## src/rtl/contador_descendente_mod.sv

```systemverilog
`default_nettype none
// ============================================================================
// Module      : contador_descendente_mod
// Description : Modulo-N down counter with load, enable, cascade TC and
//               one-shot (stop-at-zero) mode.
// Revision    : 1.0 - initial release
// ============================================================================
module contador_descendente_mod #(
    parameter int WIDTH   = 3,
    parameter int MODULUS = 7
) (
    input  logic             CLK,
    input  logic             RESET,
    input  logic             EN,
    input  logic             LOAD,
    input  logic             MODE,
    input  logic [WIDTH-1:0] D,
    output logic [WIDTH-1:0] Q,
    output logic             TC,
    output logic             DONE,
    output logic             LOAD_ERR
);

    generate
        if ((MODULUS < 2) || (MODULUS > (2 ** WIDTH))) begin : g_bad_modulus
            $error("contador_descendente_mod: MODULUS must satisfy 2 <= MODULUS <= 2**WIDTH");
        end
    endgenerate

    localparam logic [WIDTH:0]   c_MOD  = (WIDTH+1)'(MODULUS);
    localparam logic [WIDTH-1:0] c_MAX  = WIDTH'(MODULUS - 1);
    localparam logic [WIDTH-1:0] c_ZERO = '0;
    localparam logic [WIDTH-1:0] c_ONE  = WIDTH'(1);

    // DONE is the registered one-shot state itself.
    localparam logic [0:0] ST_COUNTING = 1'b0;
    localparam logic [0:0] ST_STOPPED  = 1'b1;

    logic [WIDTH-1:0] r_q;
    logic [0:0]       r_state;
    logic             r_load_err;
    logic             w_q_zero;
    logic             w_d_in_range;

    assign w_q_zero     = (r_q == c_ZERO);
    assign w_d_in_range = ({1'b0, D} < c_MOD);

    always_ff @(posedge CLK or posedge RESET) begin
        if (RESET) begin
            r_q        <= c_ZERO;
            r_state    <= ST_COUNTING;
            r_load_err <= 1'b0;
        end else begin
            r_load_err <= 1'b0;
            if (LOAD) begin
                // Out-of-range loads saturate to the top of the count range.
                if (w_d_in_range) begin
                    r_q <= D;
                end else begin
                    r_q        <= c_MAX;
                    r_load_err <= 1'b1;
                end
                r_state <= ST_COUNTING;
            end else if (EN) begin
                if (!w_q_zero) begin
                    r_q <= r_q - c_ONE;
                    if (MODE && (r_q == c_ONE)) begin
                        r_state <= ST_STOPPED;
                    end
                end else if (!MODE) begin
                    r_q <= c_MAX;
                end
            end
        end
    end

    assign Q        = r_q;
    assign DONE     = (r_state == ST_STOPPED);
    assign LOAD_ERR = r_load_err;
    assign TC       = EN & ~LOAD & ~MODE & w_q_zero;

endmodule
`default_nettype wire

```

## config.mk

```make
export PLATFORM = ihp-sg13g2
export DESIGN_NAME = contador_descendente_mod
export DESIGN_NICKNAME = d
export VERILOG_FILES = /design/src/rtl/contador_descendente_mod.sv
export SDC_FILE = /design/constraint.sdc
export NUM_CORES = 1
export LEC_CHECK = 0
export ABC_AREA = 1
export BUFFER_PORTS_ARGS = -buffer_cell sg13g2_buf_2
export CORE_AREA = 17 17 80 83
export CTS_CLUSTER_DIAMETER = 30
export DETAILED_ROUTE_END_ITERATION = 7
export DIE_AREA = 0 0 97 100
export MAX_ROUTING_LAYER = Metal4
export PLACE_DENSITY = 0.34
export SYNTH_ARGS = -nofsm -noshare
export SYNTH_HDL_FRONTEND = slang
export SYNTH_SLANG_ARGS = --single-unit
```

## constraint.sdc

```tcl
create_clock -name CLK -period 0.95 [get_ports CLK]
set_input_delay 0.19 -clock CLK [delete_from_list [all_inputs] [get_ports CLK]]
set_output_delay 0.19 -clock CLK [all_outputs]
set_load 0.005 [all_outputs]
```

Yosys cells after proc, flatten, opt, wreduce, memory -nomap -nowiden
Index checks and enable logic that the tools add are counted.

storage, ports and cells
  output and inout port bits = 6
  register bits after elaboration = 5

cells by class
  add/sub/neg operators = 1
  mux-type cells = 11
  order comparisons = 1
  reductions and logical operators = 6
  bitwise gates (word level) = 5
  eq/ne operators = 3

operator list
  cell                                               count
  2-to-1 mux 3 bit                                   5
  2-to-1 mux 1 bit                                   6
  nonzero test 2 bit                                 2
  AND 1 bit                                          3
  == test 3 x 1 -> 1 bit (second input constant)     1
  zero test 3 bit                                    1
  < comparator 3 bit (second input constant)         1
  != test 3 bit (second input constant)              1
  AND reduction 3 bit                                1
  subtractor 3 x 1 -> 3 bit (second input constant)  1
  != test 2 bit (second input constant)              1
  NOT 1 bit                                          2
  AND reduction 2 bit                                1
  logical AND 1 bit                                  1

Depth between registers and ports, before layout
Gate-level depths: netlist of the first run.

  word-level depth = 6
  mapped depth = 6

Worst setup path before layout of the first run
Ideal clock, no wire load.

  kind = reg-to-reg
  start = register r_q[0] (netlist: Q[0])
  end = register r_q[0] (netlist: Q[0])
  data arrival time = 0.557 ns
  setup slack = 0.274 ns
  required time = 0.831 ns
  cell stages (with the launch flop) = 7
  cell sequence = dfrbpq_1 nor2_2 nand3_1 nand2_1 nand2_1 nand2_1 nand2_1

on the way
  longest elaborated chain between the ends = 4
  elaborated cells between the ends (all ways) = 7
  those cells by class = add/sub: 1; eq/ne: 1; mux: 3; reduce/logical: 2

RTL lines
  element                                                              line    RTL
  start: declaration                                                   39      logic [WIDTH-1:0] r_q;
  start signal: assignment                                             50      r_q <= c_ZERO;
  start signal: assignment                                             60      r_q <= c_MAX;
  start signal: assignment                                             66      r_q <= r_q - c_ONE;
  subtractor 3 x 1 -> 3 bit / zero test 3 bit (equally long branches)  66, 45
  2-to-1 mux 3 bit                                                     65      if (!w_q_zero) begin
  2-to-1 mux 3 bit                                                     64      end else if (EN) begin
  2-to-1 mux 3 bit                                                     55      if (LOAD) begin

Several ways; a longest one is shown, not always the timed one. The select of a mux whose other input is x is not followed.
A chain may end at the register's enable or synchronous reset.

Worst setup path after layout of the first run
  start = register r_q[1] (netlist: Q[1])
  end = output port TC

on the way
  longest elaborated chain between the ends = 2

RTL lines
  element           line  RTL
  zero test 3 bit   45    assign w_q_zero = (r_q == c_ZERO);
  AND 1 bit         80    assign TC = EN & ~LOAD & ~MODE & w_q_zero;
  end: declaration  19    output logic TC,

Every way passes these cells.

==> results.json, run 1 <==
{
  "status": "complete, no violations",
  "cp_slowest_stage_delay_ns": 0.22,
  "p_int_mw": 0.462,
  "track_usage": 0.0327,
  "path_clk_slew_ns": 0.04,
  "leakage_nw": 188,
  "row_count": 16,
  "switchingPower_mw": 0.154,
  "comb_power_share": 0.224,
  "drv_cap": 0,
  "n_tap_cell": 0,
  "start_util": 0.154,
  "fin_worst_skew_ns": 0.00133,
  "drt-total-wl_um": 1360,
  "drt_iter0_markers": 20,
  "dpl.hpwl_um": 1140,
  "layout-drive-gt1-share": 0.387,
  "worst_slew_pin_slew_ns": 0.134,
  "die_h_um": 100,
  "max_freq_mhz": 1180,
  "portBuffers": 13,
  "gp_congestion": 0.561,
  "synth_warnings": 1,
  "synth_area_um2": 582,
  "via_count": 314,
  "path_buf_inv": 1,
  "antenna_cells": 0,
  "antenna_left": 0,
  "die_x_um": 97,
  "hold_viol": 0,
  "worst_setup_path_end_kind": "output pin",
  "crit_path_start": "Q[1]",
  "regToRegSetupSlack_ns": 0.18,
  "die_area_um2": 9700,
  "fin_tns_setup_ns": 0,
  "crit_chain": "nor2_2, nand2_1, nor3_2, buf_2",
  "drc_errors": 0,
  "numCtsBuffers": 3,
  "r2r-end": "Q[1]",
  "arrival_ns": 0.66,
  "io_pins": 14,
  "p_per_area_nw_per_um2": 834,
  "core_area_um2": 3770,
  "viasPerCell": 5.06,
  "crit_type": "flip-flop to output pin",
  "syn_to_final_growth_pct": 26.8,
  "grt_max_degree": 9,
  "report.final.slew_viol_count": 0,
  "cts_tree": "built",
  "required_ns": 0.76,
  "synth-seq-cells": 5,
  "r2r-start": "Q[0]",
  "cts_sinks": 5,
  "root_buffer": "buf_2",
  "hold_path_class": "primary input to flip-flop",
  "reg2reg_depth": 6,
  "routedWlPerCell_um": 21.9,
  "max-vdd-ir-drop_v": 0.00266,
  "syn_avg_cell_area_um2": 13.2,
  "synthCells": 44,
  "crit_path_end": "TC",
  "first_global_vias": 357,
  "power_mw": 0.616,
  "htreeDepth": 1,
  "final_cells": 62,
  "ys_seq_area_frac": 0.421,
  "firstDrtPassIters": 4,
  "grt_pass1_wl_um": 2310,
  "crit_family": "simple AND/OR/NAND/NOR gates",
  "seqPwrFrac": 0.589,
  "period_minus_slack_ns": 0.851,
  "grt_overflow": 0,
  "netlist-cell-type-count": 13,
  "synthesis.nets": 52,
  "rsz0062_at_grt": "no",
  "cts_buffer_depth": 2,
  "dpl.cell_count": 57,
  "antenna_found_initial": 0,
  "clk_latency_ns": 0.14,
  "critPathMaxFanout": 6,
  "finish.net_count": 71,
  "drv_fanout": 0,
  "clockPowerShare": 0.186,
  "critPathLaunchType": "flip-flop",
  "p_sw_frac": 0.249,
  "cp.depth": 4,
  "max_slew_margin": 0.947,
  "crit_slowest_cell": "dfrbpq_2",
  "setup_viol": 0,
  "min_period_over_period": 0.896
}
[layout by cell type, fill, tap and decap left out, drive strengths merged]
master  count
nor3        1
nand2      13
nand3       5
inv         7
xor2        1
buf        18
a21oi       1
o21ai       4
nor2        5
xnor2       1
nand4       1
dfrbpq      5
[worst min-delay path, delay by kind of cell]
kind | cells | cell delay [ns]
and+or+nand+nor | 2 | 0.08
buffers and inverters | 1 | 0.06
[final cells by class]
class / count / area, um2
Clock buffer: 3 / 27.2
Multi-Input combinational cell: 32 / 288
Timing Repair Buffer: 15 / 134
Inverter: 6 / 32.7
Clock inverter: 1 / 5.44
Sequential cell: 5 / 250
Fill cell: 293 / 3040
[cell usage after synthesis (all sizes together)]
cell type / number / area (um2)
nand2: 13 / 94.3
dfrbpq: 5 / 245
inv: 6 / 32.7
o21ai: 4 / 36.3
nor2: 5 / 47.2
a21oi: 1 / 9.07
buf: 1 / 23.6
nand4: 1 / 10.9
xor2: 1 / 14.5
nor3: 1 / 9.07
nand3: 5 / 45.4
xnor2: 1 / 14.5
[cells by family after synthesis]
group / after synthesis / synth area share
simple gates: 25 / 0.355
buf+inv: 7 / 0.0966
xor+xnor: 2 / 0.0498
flops: 5 / 0.421
compound gates: 5 / 0.0779
[worst min-delay path by stage]
| stage | slack, ns | start | endpoint | cells past startpoint |
|---|---|---|---|---|
| final | 0.23 | D[2] | LOAD_ERR | 3 |
| after global routing | 0.23 | D[0] | LOAD_ERR | 3 |
| after CTS | 0.23 | D[2] | LOAD_ERR | 3 |
| after detailed placement | 0.29 | DONE | DONE | 2 |
| after global placement | 0.29 | DONE | DONE | 2 |
| after floorplan | 0.28 | DONE | DONE | 2 |
[repair_timing]
action                                  in CTS  in global routing
setup buffers                                0                  1
hold endpoints to repair                     0                  0
gates resized for setup                      0                  4
endpoints found under the setup margin       0                  1
hold buffers                                 0                  0
[state kept, by name, indices dropped and copies added (netlist names)]
name / cells
Q: 3
LOAD_ERR: 1
DONE: 1
[power groups by stage]
stage	clock, mW	combinational [mW]	sequential, mW
after global routing	0.136	0.159	0.367
after detailed placement	0	0.135	0.359
after floorplan	0	0.0811	0.355
after global placement	0	0.137	0.359
final	0.115	0.138	0.363
after CTS	0.120	0.136	0.357
[layer usage]
metal	vias up	global-route usage	wire length, um
Metal1	178	-	-
Metal2	132	0.0607	733
Metal3	4	0.0361	618
Metal4	0	0	2
Metal5	-	-	0
[per-stage QoR]
step / instance area [um2] / utilization / setup WS, ns / hold WS, ns
4_1_cts: 719 / 0.190 / 0.0216 / 0.228
2_1_floorplan: 582 / - / 0.274 / 0.277
3_5_place_dp: 686 / 0.182 / 0.182 / 0.293
3_3_place_gp: 686 / 0.182 / 0.164 / 0.295
6_report: 738 / 0.196 / 0.0992 / 0.226
5_1_grt: 738 / 0.196 / 0.00229 / 0.231
(Power assumes the default switching activity.)
==> run 2, diff against run 1 <==
--- a/config.mk
+++ b/config.mk
@@ -13,6 +13,7 @@
 export DIE_AREA = 0 0 97 100
 export MAX_ROUTING_LAYER = Metal4
 export PLACE_DENSITY = 0.34
+export SETUP_SLACK_MARGIN = 0.2
 export SYNTH_ARGS = -nofsm -noshare
 export SYNTH_HDL_FRONTEND = slang
 export SYNTH_SLANG_ARGS = --single-unit
==> results.json, run 2 (same netlist as run 1, synthesis figures left out) <==
{
  "drc_errors": 0,
  "worst_setup_path_end_kind": "flip-flop",
  "final_util": 0.208,
  "track_usage": 0.0337,
  "io_pins": 14,
  "gp_congestion": 0.561,
  "final_common_cell": "buf_2",
  "max_slew_margin": 0.947,
  "use_metal4": 0,
  "numCtsBuffers": 3,
  "report.final.slew_viol_count": 0,
  "fill_cells": 296,
  "use_metal3": 0.0368,
  "n_tap_cell": 0,
  "rsz0062_at_grt": "yes",
  "drt_iter0_markers": 18,
  "syn_to_final_growth_pct": 34.9,
  "portBuffers": 13,
  "crit_chain": "buf_1, inv_1, nand3_1, nand2_1, nand2_2, nand2_1, nand2_1",
  "die_area_um2": 9700,
  "hold_path_class": "primary input to flip-flop",
  "layout_common_cells": "buf_2 (19), nand2_1 (11), inv_1 (7), nand3_1 (5)",
  "cts_buffer_depth": 2,
  "pre_cts_slack_ns": 0.182,
  "max_freq_mhz": 1260,
  "drv_cap": 0,
  "antenna_left": 0,
  "path_clk_slew_ns": 0.04,
  "largest_register_ffs": 3,
  "routedWlPerCell_um": 21.1,
  "timing.final.ws_setup_ns": 0.158,
  "hold_ws_ns": 0.225,
  "grt_overflow": 0,
  "finish.net_count": 76,
  "setup_viol": 0,
  "grt_pass1_wl_um": 2390,
  "die_x_um": 97,
  "firstDrtPassIters": 4,
  "worst_slew_pin_slew_ns": 0.134,
  "root_buffer": "buf_2",
  "cts.hold.buffers_added": 0,
  "crit_slowest_cell": "dfrbpq_2",
  "crit_type": "flip-flop to flip-flop",
  "max-vdd-ir-drop_v": 0.00196,
  "critPathMaxFanout": 4,
  "grt_busiest_layer": "Metal2",
  "clk_latency_ns": 0.14,
  "antenna_cells": 0,
  "core_area_um2": 3770,
  "cp_common_cell": "nand2_1",
  "drt-total-wl_um": 1410,
  "viasPerCell": 4.87,
  "cts_tree": "built",
  "via_count": 326,
  "htreeDepth": 1,
  "antenna_found_initial": 0,
  "required_ns": 0.97,
  "grt_util_metal2": 0.0629,
  "r2r-start": "Q[2]",
  "crit_family": "simple AND/OR/NAND/NOR gates",
  "grt_max_degree": 9,
  "arrival_ns": 0.82,
  "leakage_nw": 184,
  "status": "complete, no violations",
  "first_global_vias": 366,
  "layout-drive-gt1-share": 0.418,
  "start_util": 0.154,
  "drv_fanout": 0,
  "fin_worst_skew_ns": 0.000964,
  "min_period_over_period": 0.834,
  "die_h_um": 100,
  "p_per_area_nw_per_um2": 822,
  "hold_viol": 0,
  "cp_slowest_stage_delay_ns": 0.19,
  "path_buf_inv": 2,
  "hold_start": "D[2]",
  "fin_tns_setup_ns": 0,
  "cts_sinks": 5,
  "crit_path_start": "Q[2]",
  "row_count": 16,
  "dpl.hpwl_um": 1140,
  "period_minus_slack_ns": 0.792,
  "critPathLaunchType": "flip-flop"
}
run 2: final cells by class:
class	instances	area (um2)	share of cell area
clock inverter	1	5.44	0.00693
inverter	6	32.7	0.0416
clock buffer	3	27.2	0.0346
sequential	5	250	0.319
timing repair buffer	20	174	0.222
multi-input combinational	32	296	0.376
run 2: worst paths after layout:
check                      endpoint  slack [ns]  cells after the start
max                            Q[1]        0.16                      7
min                        LOAD_ERR        0.23                      3
max reg2reg                    Q[1]        0.16                      7
min reg2reg                    DONE        0.30                      2
max in group asynchronous      DONE        0.58                      2
min in group asynchronous      Q[0]        0.35                      2
run 2: metal layers:
metal   wire length [um]  vias to the layer above
Metal3               649                        2
Metal1                 -                      188
Metal5                 0                        -
Metal2               761                      136
Metal4                 3                        0
run 2: stage by stage:
step | area [um2] | total power, mW | std cells
final | 786 | 0.646 | 67
after detailed placement | 686 | 0.494 | 57
after CTS | 778 | 0.648 | 66
after global placement | 686 | 0.496 | 57
after floorplan | 582 | 0.436 | 44
after global routing | 786 | 0.695 | 67
run 2: timing repair:
action	CTS	global route
pin swaps	3	1
endpoints found under the setup margin	3	7
gates resized for setup	6	0
setup buffers	5	1
run 2: worst reg2reg max path, delay by kind of cell (launching register included):
kind	cells	stage delay, ns
flops	1	0.19
buf+inv	2	0.17
simple gates	5	0.33
run 2: report_power, final:
group / internal (mW) / total [mW] / switching [mW]
Sequential: 0.331 / 0.343 / 0.0123
Combinational: 0.0867 / 0.187 / 0.100
Clock: 0.0650 / 0.115 / 0.0503
==> run 3, diff against run 2 <==
--- a/config.mk
+++ b/config.mk
@@ -5,14 +5,14 @@
 export SDC_FILE = /design/constraint.sdc
 export NUM_CORES = 1
 export LEC_CHECK = 0
-export ABC_AREA = 1
+export ABC_AREA = 0
 export BUFFER_PORTS_ARGS = -buffer_cell sg13g2_buf_2
 export CORE_AREA = 17 17 80 83
 export CTS_CLUSTER_DIAMETER = 30
 export DETAILED_ROUTE_END_ITERATION = 7
 export DIE_AREA = 0 0 97 100
 export MAX_ROUTING_LAYER = Metal4
-export PLACE_DENSITY = 0.34
+export PLACE_DENSITY = 0.31
 export SETUP_SLACK_MARGIN = 0.2
 export SYNTH_ARGS = -nofsm -noshare
 export SYNTH_HDL_FRONTEND = slang
==> constraint.sdc (replaced) <==
create_clock -name CLK -period 0.8 [get_ports CLK]
set_input_delay 0.16 -clock CLK [delete_from_list [all_inputs] [get_ports CLK]]
set_output_delay 0.16 -clock CLK [all_outputs]
set_load 0.005 [all_outputs]
==> results.json, run 3 <==
{
  "status": "complete, but fails checks",
  "violations": "negative setup slack",
  "synth_top_area_share": 0.508,
  "drv_cap": 0,
  "timing.final.ws_setup_ns": -0.0150,
  "synthCells": 28,
  "crit_type": "flip-flop to output pin",
  "hold_start": "D[0]",
  "grt_max_degree": 8,
  "crit_chain": "nor4_2, nor2b_2, buf_2",
  "largest_register_ffs": 3,
  "start_util": 0.128,
  "critPathLaunchType": "flip-flop",
  "leakage_nw": 190,
  "netlist-cell-type-count": 17,
  "final_common_cell": "buf_2",
  "report.final.slew_viol_count": 0,
  "rsz0062_at_grt": "yes",
  "gp_congestion": 0.598,
  "netlist_top_cells_area": "dfrbpq_1 (51%), a21oi_1 (5.6%), inv_1 (4.5%)",
  "die_h_um": 100,
  "critPathMaxFanout": 2,
  "switchingPower_mw": 0.120,
  "drt_iter0_markers": 11,
  "portBuffers": 13,
  "drc_errors": 0,
  "synth-seq-cells": 5,
  "synth_warnings": 1,
  "syn_avg_cell_area_um2": 17.2,
  "max-vdd-ir-drop_v": 0.00307,
  "p_per_area_nw_per_um2": 867,
  "layout-drive-gt1-share": 0.500,
  "die_area_um2": 9700,
  "seqPwrFrac": 0.584,
  "antenna_found_initial": 0,
  "layout_common_cells": "buf_2 (16), inv_1 (5), buf_1 (4)",
  "via_count": 272,
  "crit_family": "simple AND/OR/NAND/NOR gates",
  "synth_xor_area_frac": 0,
  "hold_path_class": "primary input to flip-flop",
  "required_ns": 0.64,
  "path_clk_slew_ns": 0.04,
  "htreeDepth": 1,
  "yosysTopAreaCell": "dfrbpq_1",
  "final_util": 0.197,
  "comb_power_share": 0.203,
  "synth_common_cells": "dfrbpq_1 (5), inv_1 (4), a21oi_1 (3)",
  "numCtsBuffers": 3,
  "track_usage": 0.0287,
  "drt-total-wl_um": 1190,
  "first_global_vias": 327,
  "n_tap_cell": 0,
  "routedWlPerCell_um": 22.8,
  "yosysMostFrequentCell": "dfrbpq_1",
  "max_freq_mhz": 1230,
  "root_buffer": "buf_2",
  "fin_tns_setup_ns": -0.0150,
  "p_sw_frac": 0.187,
  "antenna_left": 0,
  "row_count": 16,
  "finish.net_count": 61,
  "synth_compound_area_frac": 0.116,
  "crit_slowest_cell": "dfrbpq_2",
  "drv_fanout": 0,
  "synth-simple-area-share": 0.293,
  "antenna_cells": 0,
  "worst_slew_pin_slew_ns": 0.136,
  "crit_path_start": "Q[1]",
  "worst_setup_path_end_kind": "output pin",
  "viasPerCell": 5.23,
  "fill_cells": 286,
  "syn_to_final_growth_pct": 53.8,
  "synth_area_um2": 483,
  "setup_viol": 1,
  "ys_seq_area_frac": 0.508,
  "p_int_mw": 0.522,
  "power_mw": 0.643,
  "firstDrtPassIters": 4,
  "cts_tree": "built",
  "cts_sinks": 5,
  "synth_comb_area_leader": "simple AND/OR/NAND/NOR gates",
  "pre_cts_slack_ns": 0.0576,
  "core_area_um2": 3770,
  "dpl.hpwl_um": 929,
  "cp_slowest_stage_delay_ns": 0.19,
  "r2r-start": "Q[0]",
  "fin_worst_skew_ns": 0.000743,
  "synth-main-ff-cell": "dfrbpq_1",
  "hold_ws_ns": 0.196,
  "grt_pass1_wl_um": 1920,
  "clockPowerShare": 0.213,
  "io_pins": 14,
  "synthesis.nets": 36,
  "hold_viol": 0,
  "synthMuxAreaShare": 0.0376,
  "path_buf_inv": 1,
  "clk_latency_ns": 0.14,
  "min_period_over_period": 1.02,
  "grt_overflow": 0,
  "period_minus_slack_ns": 0.815,
  "max_slew_margin": 0.946,
  "cts_buffer_depth": 2,
  "arrival_ns": 0.65,
  "die_x_um": 97
}
## run 3: cell types whose count changed after synthesis, moves of 2 or more
cell | previous run | this run
nand2_1 | 13 | 1
nand3_1 | 5 | 0
nor2_2 | 3 | 0
a21oi_1 | 1 | 3
inv_1 | 6 | 4
nor2b_1 | 0 | 2
o21ai_1 | 4 | 2
## run 3: cell type report
cell class	count	area, um2	share of cell area
Inverter	4	21.8	0.0293
Sequential cell	5	250	0.337
Timing Repair Buffer	20	218	0.293
Clock buffer	3	27.2	0.0367
Clock inverter	1	5.44	0.00733
Multi-Input combinational cell	19	220	0.296
## run 3: power groups by stage
stage / registers [mW] / logic, mW / clock network [mW]
final: 0.375 / 0.130 / 0.137
after global routing: 0.378 / 0.144 / 0.155
after detailed placement: 0.386 / 0.0796 / 0
after floorplan: 0.381 / 0.0383 / 0
after CTS: 0.376 / 0.110 / 0.141
after global placement: 0.386 / 0.0816 / 0
## run 3: metal layers
metal / track usage / routed length [um]
Metal4: 0 / 3
Metal2: 0.0389 / 472
Metal3: 0.0418 / 710
Metal5: - / 0
## run 3: stage by stage
step | area [um2] | instances
3_3_place_gp | 613 | 42
3_5_place_dp | 613 | 42
6_report | 742 | 52
5_1_grt | 742 | 52
2_1_floorplan | 488 | 28
4_1_cts | 704 | 51
## run 3: cells by family (layout without fill, tap and decap cells)
family                 after synthesis  after routing
AND/OR/NAND/NOR                     12             12
AO/OA/AOI/OAI                        6              6
flip-flops                           5              5
buffers and inverters                4             28
multiplexers                         1              1
## run 3: final timing paths
kind,cells after the start,to,slack [ns]
setup / recovery,3,TC,-0.01
hold / removal,2,LOAD_ERR,0.20
setup reg to reg,4,Q[1],0.05
hold reg to reg,2,DONE,0.30
max in group asynchronous,2,Q[2],0.46
min in group asynchronous,2,Q[0],0.32
## run 3: worst reg2reg max path, stage by stage, from the launching register on
cell	delay, ns
dfrbpq_2	0.20
nand2b_2	0.12
buf_1	0.11
or3_1	0.14
a22oi_1	0.06
## run 3: timing repair
item	in CTS	in global routing
pin swaps	1	3
endpoints found under the hold margin	0	0
cloned	0	0
hold buffers	0	0
resized for setup	4	4
setup buffers	5	1
setup endpoints to repair	7	8
